## config.mk

```make
export PLATFORM = ihp-sg13g2
export DESIGN_NAME = fetch_ctrl
export DESIGN_NICKNAME = d
export VERILOG_FILES = /design/src/rtl/fetch_pkg.sv /design/src/rtl/fetch_ctrl.sv
export SDC_FILE = /design/constraint.sdc
export NUM_CORES = 1
export LEC_CHECK = 0
export BUFFER_PORTS_ARGS = -buffer_cell sg13g2_buf_2
export CORE_MARGIN = 20
export CORE_UTILIZATION = 53
export DETAILED_ROUTE_END_ITERATION = 12
export GPL_ROUTABILITY_DRIVEN = 0
export PLACE_DENSITY_LB_ADDON = 0.08
export SYNTH_ARGS = -nofsm -noshare
export SYNTH_HDL_FRONTEND = slang
export SYNTH_SLANG_ARGS = --single-unit
```

## constraint.sdc

```tcl
create_clock -name clk -period 1.4 [get_ports clk]
set_clock_uncertainty 0.05 [all_clocks]
set_input_delay 0.07 -clock clk [delete_from_list [all_inputs] [get_ports clk]]
set_output_delay 0.07 -clock clk [all_outputs]
set_load 0.02 [all_outputs]
```

## src/rtl/fetch_pkg.sv

```systemverilog
// Shared types and constants for the instruction-fetch sequencer.
package fetch_pkg;

  localparam int XLEN        = 32;
  localparam int INSTR_BYTES = 4;

  // Clears the byte-offset bits of a fetch address.
  localparam logic [XLEN-1:0] ALIGN_MASK = ~XLEN'(INSTR_BYTES - 1);

  typedef enum logic [2:0] {
    IDLE,
    REQ,
    WAIT,
    OUT,
    TRAP
  } fetch_state_t;

endpackage

```

## src/rtl/fetch_ctrl.sv

```systemverilog
// Instruction-fetch sequencer: owns the PC, keeps one imem request in flight, squashes wrong-path data.
// Optional FETCH_ALIGN_CHECK_EN traps on misaligned redirect targets instead of silently aligning them.
module fetch_ctrl
  import fetch_pkg::*;
#(
  parameter logic [XLEN-1:0] RESET_PC = 32'h0000_0000
) (
  input  logic            clk,
  input  logic            rst,
  output logic            imem_req,
  output logic [XLEN-1:0] imem_addr,
  input  logic            imem_ready,
  input  logic            imem_rvalid,
  input  logic [XLEN-1:0] imem_rdata,
  input  logic            redirect_valid,
  input  logic [XLEN-1:0] redirect_target,
  input  logic            stall,
  output logic            instr_valid,
  output logic [XLEN-1:0] instr,
  output logic [XLEN-1:0] instr_pc,
  output logic            misalign_trap
);

  // Handshakes: a request transfers on a cycle with imem_req && imem_ready; the
  // response is the single imem_rvalid pulse that follows; decode takes the
  // instruction on a cycle with instr_valid && !stall. redirect_valid wins over all.

  fetch_state_t    state_q, state_d;
  logic [XLEN-1:0] pc_q, pc_d;
  logic [XLEN-1:0] instr_q, instr_d;
  logic [XLEN-1:0] instr_pc_q, instr_pc_d;
  logic            kill_q, kill_d;

  logic [XLEN-1:0] tgt;
  logic            tgt_bad;

`ifdef FETCH_ALIGN_CHECK_EN
  assign tgt     = redirect_target;
  assign tgt_bad = |redirect_target[1:0];
`else
  assign tgt     = redirect_target & ALIGN_MASK;
  assign tgt_bad = 1'b0;
`endif

  always_comb begin
    state_d    = state_q;
    pc_d       = pc_q;
    kill_d     = kill_q;
    instr_d    = instr_q;
    instr_pc_d = instr_pc_q;

    unique case (state_q)
      IDLE: state_d = REQ;

      REQ: begin
        if (redirect_valid) begin
          pc_d = tgt;
          if (tgt_bad) begin
            state_d = TRAP;
          end else if (imem_ready) begin
            // Memory already took the old address; its answer must be dropped.
            kill_d  = 1'b1;
            state_d = WAIT;
          end
        end else if (imem_ready) begin
          state_d = WAIT;
        end
      end

      WAIT: begin
        if (redirect_valid) begin
          pc_d = tgt;
          if (tgt_bad) begin
            kill_d  = 1'b0;
            state_d = TRAP;
          end else if (imem_rvalid) begin
            kill_d  = 1'b0;
            state_d = REQ;
          end else begin
            kill_d = 1'b1;
          end
        end else if (imem_rvalid) begin
          kill_d = 1'b0;
          if (kill_q) begin
            state_d = REQ;
          end else begin
            instr_d    = imem_rdata;
            instr_pc_d = pc_q;
            state_d    = OUT;
          end
        end
      end

      OUT: begin
        if (redirect_valid) begin
          pc_d    = tgt;
          state_d = tgt_bad ? TRAP : REQ;
        end else if (!stall) begin
          pc_d    = pc_q + XLEN'(INSTR_BYTES);
          state_d = REQ;
        end
      end

      TRAP: state_d = TRAP;

      default: state_d = IDLE;
    endcase
  end

  always_ff @(posedge clk) begin
    if (!rst) begin
      state_q    <= IDLE;
      pc_q       <= RESET_PC;
      kill_q     <= 1'b0;
      instr_q    <= '0;
      instr_pc_q <= '0;
    end else begin
      state_q    <= state_d;
      pc_q       <= pc_d;
      kill_q     <= kill_d;
      instr_q    <= instr_d;
      instr_pc_q <= instr_pc_d;
    end
  end

  assign imem_req    = (state_q == REQ);
  assign imem_addr   = pc_q;
  assign instr_valid = (state_q == OUT) && !redirect_valid;
  assign instr       = instr_q;
  assign instr_pc    = instr_pc_q;

`ifdef FETCH_ALIGN_CHECK_EN
  assign misalign_trap = (state_q == TRAP);
`else
  assign misalign_trap = 1'b0;
`endif

endmodule

```

* Yosys cells after proc, flatten, opt, wreduce, memory -nomap -nowiden
Cells that the tools add are included.
Widths: inputs -> output; s select.
** Word-level totals
- Bits of input ports :: 70
- Output and inout port bits :: 99
- Bits in registers :: 100
** Cells by class
- Muxes and demuxes :: 18
- Equal/unequal tests :: 10
- Add/subtract/negate cells :: 1
- Bitwise operators :: 2
- Reduce and logical (&&, ||, !) cells :: 10
** Operators by type and width (count)
- $mux 32 :: 3
- $pmux 32 s2 :: 1
- $add 32x3->32 const B :: 1
- $mux 3 :: 6
- $pmux 3 s5 :: 1
- $reduce_and 4->1 :: 2
- $eq 3x2->1 const B :: 2
- $ne 2x1->1 const B :: 3
- $ne 3x3->1 const B :: 2
- $reduce_and 3->1 :: 2
- $mux 1 :: 5
- $reduce_bool 2->1 :: 2
- $eq 3x1->1 const B :: 1
- $eq 3x3->1 const B :: 1
- $logic_not 3->1 :: 1
- $mux 2 :: 1
- $ne 2x2->1 const B :: 1
- $not 1->1 :: 2
- $pmux 1 s2 :: 1
- $reduce_or 2->1 :: 1
- $logic_and 1x1->1 :: 1
- $logic_not 1->1 :: 1

* Logic depth before layout (Yosys ltp)
Gate-level depths: netlist of the first run.
- Depth in word-level cells :: 4
- Gate-level depth with buffers :: 9
- Mapped depth without buffers :: 6

* Least setup slack after synthesis of the first run
Ideal clock, no wire load.
- Path kind :: reg2reg
- Start point :: register pc_q[2] (netlist: imem_addr[2])
- End point :: register pc_q[27] (netlist: imem_addr[27])
- Data arrival time :: 1233 ps
- Required time :: 1228 ps
- Cell stages (with the launch flop) :: 9
- Slack :: -5 ps
- Cell sequence :: dfrbpq_1 > buf_8 > and4_2 > nand3_1 > buf_4 > nor4_2 > nand4_1 > a21oi_1 > nor3_2
** On the way
- Longest elaborated chain between the ends :: 4
** RTL lines
- start, declared :: RTL line fetch_ctrl.sv:29 : logic [XLEN-1:0] pc_q, pc_d;
- start signal, assigned :: RTL line fetch_ctrl.sv:119 : pc_q <= pc_d;
- $add 32x3->32 :: RTL line fetch_ctrl.sv:99 : pc_d = pc_q + XLEN'(INSTR_BYTES);
- $mux 32 :: RTL line fetch_ctrl.sv:98 : end else if (!stall) begin
- $mux 32 :: RTL line fetch_ctrl.sv:95 : if (redirect_valid) begin
- $pmux 32 s2 :: RTL line fetch_ctrl.sv:52 : unique case (state_q)
Every way passes these cells. The select of a mux whose other input is x is not followed.
A chain may end at the register's enable or synchronous reset.

* Worst setup path in the final report of the first run
- Start point :: register pc_q[5] (netlist: imem_addr[5])
- End point :: register pc_q[30] (netlist: imem_addr[30])
Same word-level chain as after synthesis.

==> results of run 1 <==
metrics by stage:
| step | setup WS [ns] | std cells | setup TNS [ns] | total power, mW | hold slack, ns |
|---|---|---|---|---|---|
| CTS | 0.0149 | 961 | 0 | 6.10 | 0.0139 |
| floorplan | 0.00136 | 679 | 0 | 4.23 | 0.126 |
| detailed placement | 0.0209 | 881 | 0 | 4.47 | 0.196 |
| finish | 0.0365 | 968 | 0 | 6.11 | 0.0234 |
| global route | -0.0462 | 968 | -0.109 | 6.30 | 0.0227 |
| global placement | 0.0678 | 881 | 0 | 4.45 | 0.188 |
worst max-delay path: stages, from the launching register on:
cell and delay, ns:
dfrbpq_1 0.19, nand4_1 0.12, buf_2 0.11, or4_1 0.21
nor3_2 0.19, buf_1 0.12, nand4_1 0.12, nand4_1 0.08
o21ai_1 0.06
synthesized netlist by cell type (all sizes together):
library cell	number	area (sq um)
dfrbpq	96	4700
a21oi	90	827
nand2	83	606
nand2b	64	581
buf	59	517
o21ai	40	363
nor2	24	174
nand3	20	181
nor3	18	192
nand4	17	185
a22oi	16	174
a21o	11	140
inv	11	59.9
nor4	7	109
and2	5	45.4
and3	3	38.1
mux2	3	54.4
and4	2	30.8
nand3b	2	25.4
or2	2	18.1
or4	2	29.0
a221oi	1	14.5
nor2b	1	9.07
tiehi	1	7.26
tielo	1	7.26
xor2	1	14.5
path summary, 6_finish.rpt:
kind                 startpoint            end  slack (ns)  cells after the start
max reg2reg        imem_addr[5]  imem_addr[30]        0.04                      8
max                imem_addr[5]  imem_addr[30]        0.04                      8
min          redirect_target[4]   imem_addr[4]        0.02                      4
min reg2reg          state_q[2]     state_q[0]        0.23                      1
what timing repair did:
| action | CTS | global route |
|---|---|---|
| setup endpoints to repair | 0 | 41 |
| hold buffers | 63 | 0 |
| setup buffers | 0 | 7 |
| gates resized for setup | 0 | 9 |
| hold endpoints to repair | 63 | 0 |
metal layers:
metal / vias to the layer above / wire length [um] / global-route usage, %
Metal1: 2735 / - / -
Metal2: 2396 / 12800 / 28.8
Metal3: 157 / 9660 / 15.2
Metal4: 0 / 861 / 0.141
Metal5: - / 0 / 0
final cells by class:
type | instances | share of cell area [%]
flip-flops and latches | 96 | 35.7
inverters | 11 | 0.454
multi-input cells | 412 | 29.0
repair buffers | 331 | 26.4
tie cells | 101 | 5.55
clock buffers | 17 | 2.97
flip-flops by register name, summed over array words and instances, names as in the netlist:
signal and flops:
imem_addr 30, instr 32, instr_pc 30, state_q 3, kill_q 1
cell families after synthesis:
| family | Yosys count |
|---|---|
| AND/OR/NAND/NOR | 250 |
| multiplexers | 3 |
| XOR/XNOR | 1 |
| AO/OA/AOI/OAI | 158 |
| other | 2 |
| buffers and inverters | 70 |
| flip-flops | 96 |
where the power goes:
group          switching [mW]  internal [mW]  total [mW]
sequential             0.0503           3.81        3.86
clock                   0.677          0.862        1.54
combinational           0.377          0.329       0.706
total                    1.10           5.00        6.11
==> run metrics, run 1 <==
Mapped Cells=580; # rows=33; largest family of logic cells by synthesized area=simple AND/OR/NAND/NOR gates; xor and xnor area share after synthesis=0.159%; WS Path Type=reg -> reg; Design Area, Final=13,200 sq um; nets=1,040; Die X=171 um; Routed WL=23,300 um; area of the core=16,300 sq um; Starting Density=55.9%; total grt overflow=0; All-Layer GR Usage=10.6%; Worst-path clk slew=0.04 ns; TAP cells=0; clk root buf=buf_4; failing checks=max-fanout violations; distinct cell type count after synthesis=35; vias per cell=5.46; Least-Margin Pin Slew=0.223 ns; 1st-iter DRT viols=274; Inserted Clock Buffers=17; Post-Synthesis Cell Area=9110 sq um; post-synthesis register bit count=96; I/O Buffers=161; outcome=finished with violations; antenna cells=0; # fillers=644; Longest Clk Path Bufs=2; vias in the first global route=5,301; Min Clock Period, post-route=1.36 ns; worst path arrival time=1.53 ns; Slew Limit Fails=0; HPWL after detailed placement=17,100 um; Final Hold Viols=0; Core Util, Final=81.1%; Area after DPL=11,700 sq um; max-cap violations=0; Crit Path Max Fanout=5; Worst-Skew Late Latency=0.34 ns; area share of and/or/nand/nor cells after synthesis=24.4%; Power Density=462 nW/um^2; Max rail drop VDD=11,700 uV; H-tree depth=4; register area share after synthesis=51.6%; first-pass GRT wire length=35,500 um; largest net degree at the start of global routing=17; Vert. Die Dim=171 um; CP endpoint kind=flip-flop; final setup vio count=0; most common cell after layout, fill and taps aside=buf_2; CTS Sinks=96; routed vias=5,288; CTS tree=built; multiplexer share of the synthesized area=0.598%; Antenna Nets Post-Route=0; Area growth syn-to-layout=45.0%; Detailed Routing Iterations Pass 1=4; HP Class=in -> reg; fin crit share=97.4%; syn avg cell area=15.7 sq um; P_leak=293 nW; Slew HR=91.1%; footprint of the multi-input gates=3820 sq um; max-fanout violation count=1; I/O pin count=169; yosys warns=1; share of layout cells above drive strength 1=22.8%; number of remaining DRC errors=0; Fmax achieved=0.733 GHz; register area=4710 sq um; Die ar.=29,300 sq um; initial antenna violation count=0; wire per inst=24.1 um; most frequent cells in the layout=buf_2, tiehi, dfrbpq_1; Worst EP required=1.57 ns; Compound-Gate Fraction of Synth Area=16.7%; Worst setup SP type=flip-flop
Note: power is estimated with default switching activity, not from simulation.
==> run 2: changes to the inputs <==
- CORE_UTILIZATION: 53 -> 57
- clock period: 1.4 -> 1.6 ns (I/O delays scaled with it)
==> run metrics, run 2 (synthesis results as in run 1) <==
Worst-Skew Late Latency=0.34 ns (about the same); worst path arrival time=1.71 ns (+0.18 ns); H-tree depth=4 (unchanged); initial antenna violation count=0 (unchanged); I/O pin count=169 (unchanged); Critical Path Sink=imem_addr[17]; RSZ-0062 raised after global routing=yes; Switch Pwr=0.968 mW (-12%); footprint of the multi-input gates=3820 sq um (unchanged); first-pass GRT wire length=37,200 um (+4.8%); clock power share=25.3% (about the same); reg2reg start=state_q[0]; Core Util, Final=84.5% (+3.4 points); Hold WS=0.0178 ns (-0.00560 ns); Detailed Routing Iterations Pass 1=5 (+1); area of the core=15,200 sq um (-6.6%); most frequent cells in the layout=buf_2, dfrbpq_1, tiehi; HP Class=in -> reg; # fillers=550 (-15%); Starting Density=59.9% (+3.9 points); TAP cells=0 (unchanged); Min Clock Period, post-route=1.55 ns (+0.191 ns); outcome=finished with violations; routed vias=5,305 (+0.32%); setup slack, reg-to-reg=0.05 ns (about the same); Antenna Nets Post-Route=0 (unchanged); wire per inst=25.6 um (+6.3%); non-filler instance count after layout=939 (-3.0%); r2r worst-path depth=6 (-2); fin crit share=97.1% (-0.25 points); # rows=32 (-3.0%); I/O Buffers=161 (unchanged); Longest Clk Path Bufs=2 (unchanged); crit path launch=state_q[0]; Routed WL=24,100 um (+3.1%); Fmax achieved=0.643 GHz (-12%); Final Hold Viols=0 (unchanged); failing checks=max-fanout violations; FF-to-FF End=imem_addr[17]; WS Path Type=reg -> reg; Sw Ratio=18.2% (+0.10 points); CTS tree=built; Worst setup SP type=flip-flop; final setup vio count=0 (unchanged); fin worst setup slack=0.0457 ns (+0.00921 ns); total power=5.32 mW (-13%); sequential power share=63.9% (+0.7 points); register area=4700 sq um (-0.12%); Least-Margin Pin Slew=0.381 ns (+0.157 ns); max-fanout violation count=1 (unchanged); vias in the first global route=5,299 (-0.038%); top sig layer=Metal5; Power Density=414 nW/um^2 (-10%); total grt overflow=0 (unchanged); Post-CTS Setup Repair Bufs=0 (unchanged); Area growth syn-to-layout=41.1%; antenna cells=0 (unchanged); All-Layer GR Usage=11.5% (+0.89 points); max FFs per register=32 (unchanged); most common cell after layout, fill and taps aside=buf_2; Die X=166 um (-2.7%); largest net degree at the start of global routing=17 (unchanged); Crit Path Max Fanout=8 (+3); Combinational Power Share=10.9% (-0.7 points); Vert. Die Dim=166 um (-2.7%); nets=1,011 (-2.8%); CTS Sinks=96 (unchanged); Worst-path clk slew=0.04 ns (about the same); Slew Limit Fails=0 (unchanged); pre-CTS setup slack=0.00932 ns (-0.0116 ns); max-cap violations=0 (unchanged); HPWL after detailed placement=17,300 um (+0.98%); P_leak=247 nW (-16%); 1st-iter DRT viols=374 (+36%); Worst EP required=1.76 ns (+0.19 ns); Metal2 WL=13,500 um (+5.2%); Slew HR=84.8% (-6.3 points); Die ar.=27,700 sq um (-5.4%); Metal4 WL=1050 um (+22%); share of layout cells above drive strength 1=22.4% (-0.47 points); number of remaining DRC errors=0 (unchanged); Metal3 wire len=9540 um (-1.3%); vias per cell=5.65 (+3.4%); CP endpoint kind=flip-flop; Inserted Clock Buffers=17 (unchanged); DP Cell Count=860 (-2.4%); Max rail drop VDD=11,900 uV (+1.7%); clk root buf=buf_4; internal power=4.35 mW (-13%)
==> run 2: cell types whose count changed in the layout (fill, tap and decap cells not counted), sizes merged <==
| cell | change |
|---|---|
| buf | -28 |
| dlygate4sd3 | -1 |
==> run 2: worst min-delay path by stage <==
| stage | start | to | cells past startpoint |
|---|---|---|---|
| 3_3_place_gp | imem_rdata[17] | instr[17] | 3 |
| 6_report | redirect_target[31] | imem_addr[31] | 5 |
| 5_1_grt | redirect_target[31] | imem_addr[31] | 5 |
| 2_1_floorplan | imem_rdata[0] | instr[0] | 2 |
| 4_1_cts | redirect_target[31] | imem_addr[31] | 5 |
| 3_5_place_dp | imem_rdata[17] | instr[17] | 3 |
==> run 2: power by group through the flow <==
stage	Sequential, mW	Clock, mW	Combinational (mW)
6_report	3.40	1.34	0.578
5_1_grt	3.40	1.45	0.622
4_1_cts	3.40	1.38	0.558
3_5_place_dp	3.43	0	0.460
3_3_place_gp	3.43	0	0.443
2_1_floorplan	3.44	0	0.261
==> run 2: final cells by class <==
cell class              count  share of cell area [%]
flip-flops and latches     96                    36.6
multi-input cells         412                    29.8
repair buffers            302                    24.4
tie cells                 101                    5.70
clock buffers              17                    3.05
inverters                  11                   0.466
==> run 2: critical path, stage by stage (launching register included) <==
cell and delay (ns):
dfrbpq_1 0.28, nand3b_1 0.17, a21oi_1 0.34, buf_1 0.26, nand4_1 0.15, a21oi_1 0.10
nor3_1 0.07
==> run 2: what timing repair did <==
item	in CTS	in global routing
pin swaps	0	2
setup endpoints to repair	2	7
hold buffers	62	0
gates resized for setup	1	1
hold endpoints to repair	61	0
==> run 2: metal layers <==
metal / global-route usage [%] / vias to the layer above
Metal1: - / 2682
Metal4: 0.469 / 2
Metal2: 31.4 / 2424
Metal5: 0 / -
Metal3: 16.2 / 197
==> run 2: metrics by stage <==
stage,setup TNS [ns],instance area (sq um)
2_1_floorplan,0,9820
3_3_place_gp,0,11400
3_5_place_dp,0,11400
4_1_cts,0,12800
5_1_grt,-0.166,12800
6_report,0,12800
==> run 3: changes to the inputs <==
- CORE_UTILIZATION: 57 -> 48
- clock period: 1.6 -> 1.4 ns (I/O delays scaled with it)
==> run metrics, run 3 (synthesis results as in run 1) <==
number of remaining DRC errors=0 (unchanged); final setup vio count=0 (unchanged); Slew HR=90.2% (+5.4 points); wire per inst=23.4 um (-8.6%); vias in the first global route=5,289 (-0.19%); Crit Path Max Fanout=4 (-4); routed vias=5,154 (-2.8%); Worst-path clk slew=0.04 ns (about the same); total power=6.12 mW (+15%); Detailed Routing Iterations Pass 1=4 (-1); Longest Clk Path Bufs=2 (unchanged); Antenna Nets Post-Route=0 (unchanged); 1st-iter DRT viols=350 (-6.4%); fin crit share=98.6% (+1.4 points); worst path arrival time=1.55 ns (-0.16 ns); max FFs per register=32 (unchanged); antenna cells=0 (unchanged); most frequent cells in the layout=buf_2, tiehi, dfrbpq_1; I/O pin count=169 (unchanged); Fmax achieved=0.725 GHz (+13%); max-fanout violation count=1 (unchanged); WS Path Type=reg -> reg; DP Cell Count=892 (+3.7%); outcome=finished with violations; share of layout cells above drive strength 1=22.7% (+0.36 points); Worst EP required=1.57 ns (-0.19 ns); max-cap violations=0 (unchanged); CTS tree=built; Max rail drop VDD=7660 uV (-36%); Routed WL=22,900 um (-4.9%); Power Density=465 nW/um^2 (+12%); most common cell after layout, fill and taps aside=buf_2; Slew Limit Fails=0 (unchanged); non-filler instance count after layout=977 (+4.0%); Area growth syn-to-layout=44.7%; Final Hold Viols=0 (unchanged); Worst setup SP type=flip-flop; nets=1,049 (+3.8%); H-tree depth=4 (unchanged); largest net degree at the start of global routing=17 (unchanged); Vert. Die Dim=178 um (+6.8%); Least-Margin Pin Slew=0.246 ns (-0.134 ns); clk root buf=buf_4; HPWL after detailed placement=17,500 um (+1.2%); I/O Buffers=161 (unchanged); vias per cell=5.28 (-6.6%); RSZ-0062 raised after global routing=yes; area of the core=18,200 sq um (+19%); failing checks=max-fanout violations; Starting Density=50.1% (-9.7 points); CP endpoint kind=flip-flop; CTS Sinks=96 (unchanged); Worst-Skew Late Latency=0.34 ns (about the same); first-pass GRT wire length=34,800 um (-6.4%); # rows=35 (+9.4%); TAP cells=0 (unchanged); initial antenna violation count=0 (unchanged); All-Layer GR Usage=9.60% (-1.9 points); Core Util, Final=72.6% (-12 points); Min Clock Period, post-route=1.38 ns (-0.174 ns); HP Class=in -> reg; Die ar.=31,600 sq um (+14%); P_leak=397 nW (+61%); Inserted Clock Buffers=17 (unchanged); Die X=178 um (+6.8%); total grt overflow=0 (unchanged)
==> run 3: metal layers <==
layer,global-route usage (%),part of all wire (%),wire (um),vias up
Metal2,24.7,54,12400,2277
Metal5,0,0,0,-
Metal1,-,-,-,2768
Metal4,0.361,3.0,696,0
Metal3,14.6,43,9820,109
==> run 3: report_power, final <==
| part | switching, mW | internal (mW) |
|---|---|---|
| registers | 0.0431 | 3.81 |
| clock network | 0.685 | 0.862 |
| logic | 0.382 | 0.341 |
==> run 3: layout make-up <==
type                    count  area (sq um)
fillers                   866          4980
tie cells                 101           733
inverters                  11          59.9
multi-input cells         412          3820
repair buffers            340          3460
clock buffers              17           392
flip-flops and latches     96          4710
==> run 3: through the flow <==
stage / hold slack [ns] / worst slack, ns / TNS, ns / instance area, sq um
3_5_place_dp: 0.195 / 0.00497 / 0 / 11700
5_1_grt: 0.0116 / -0.0855 / -0.100 / 13200
4_1_cts: 0.00502 / 0.00638 / 0 / 13100
6_report: 0.0248 / 0.0201 / 0 / 13200
3_3_place_gp: 0.191 / 0.0578 / 0 / 11700
2_1_floorplan: 0.126 / 0.00136 / 0 / 9820
==> run 3: timing repair <==
action / 4_1_cts / 5_1_grt
gates resized for setup: 0 / 11
hold buffers: 64 / 0
endpoints found under the hold margin: 63 / 0
setup endpoints to repair: 0 / 45
setup buffers: 0 / 4
==> run 3: final timing paths <==
| check | startpoint | end | slack (ns) | cells past startpoint |
|---|---|---|---|---|
| setup / recovery | imem_addr[5] | imem_addr[30] | 0.02 | 8 |
| hold / removal | redirect_valid | kill_q | 0.02 | 4 |
| setup reg to reg | imem_addr[5] | imem_addr[30] | 0.02 | 8 |
| hold reg to reg | state_q[2] | state_q[0] | 0.24 | 1 |
==> run 3: worst max-delay path, stage by stage, from the launching register on <==
cell	delay, ns
dfrbpq_1	0.20
nand4_1	0.12
buf_2	0.12
or4_1	0.22
nor3_2	0.15
buf_1	0.15
nand4_1	0.14
nand4_1	0.08
o21ai_1	0.05
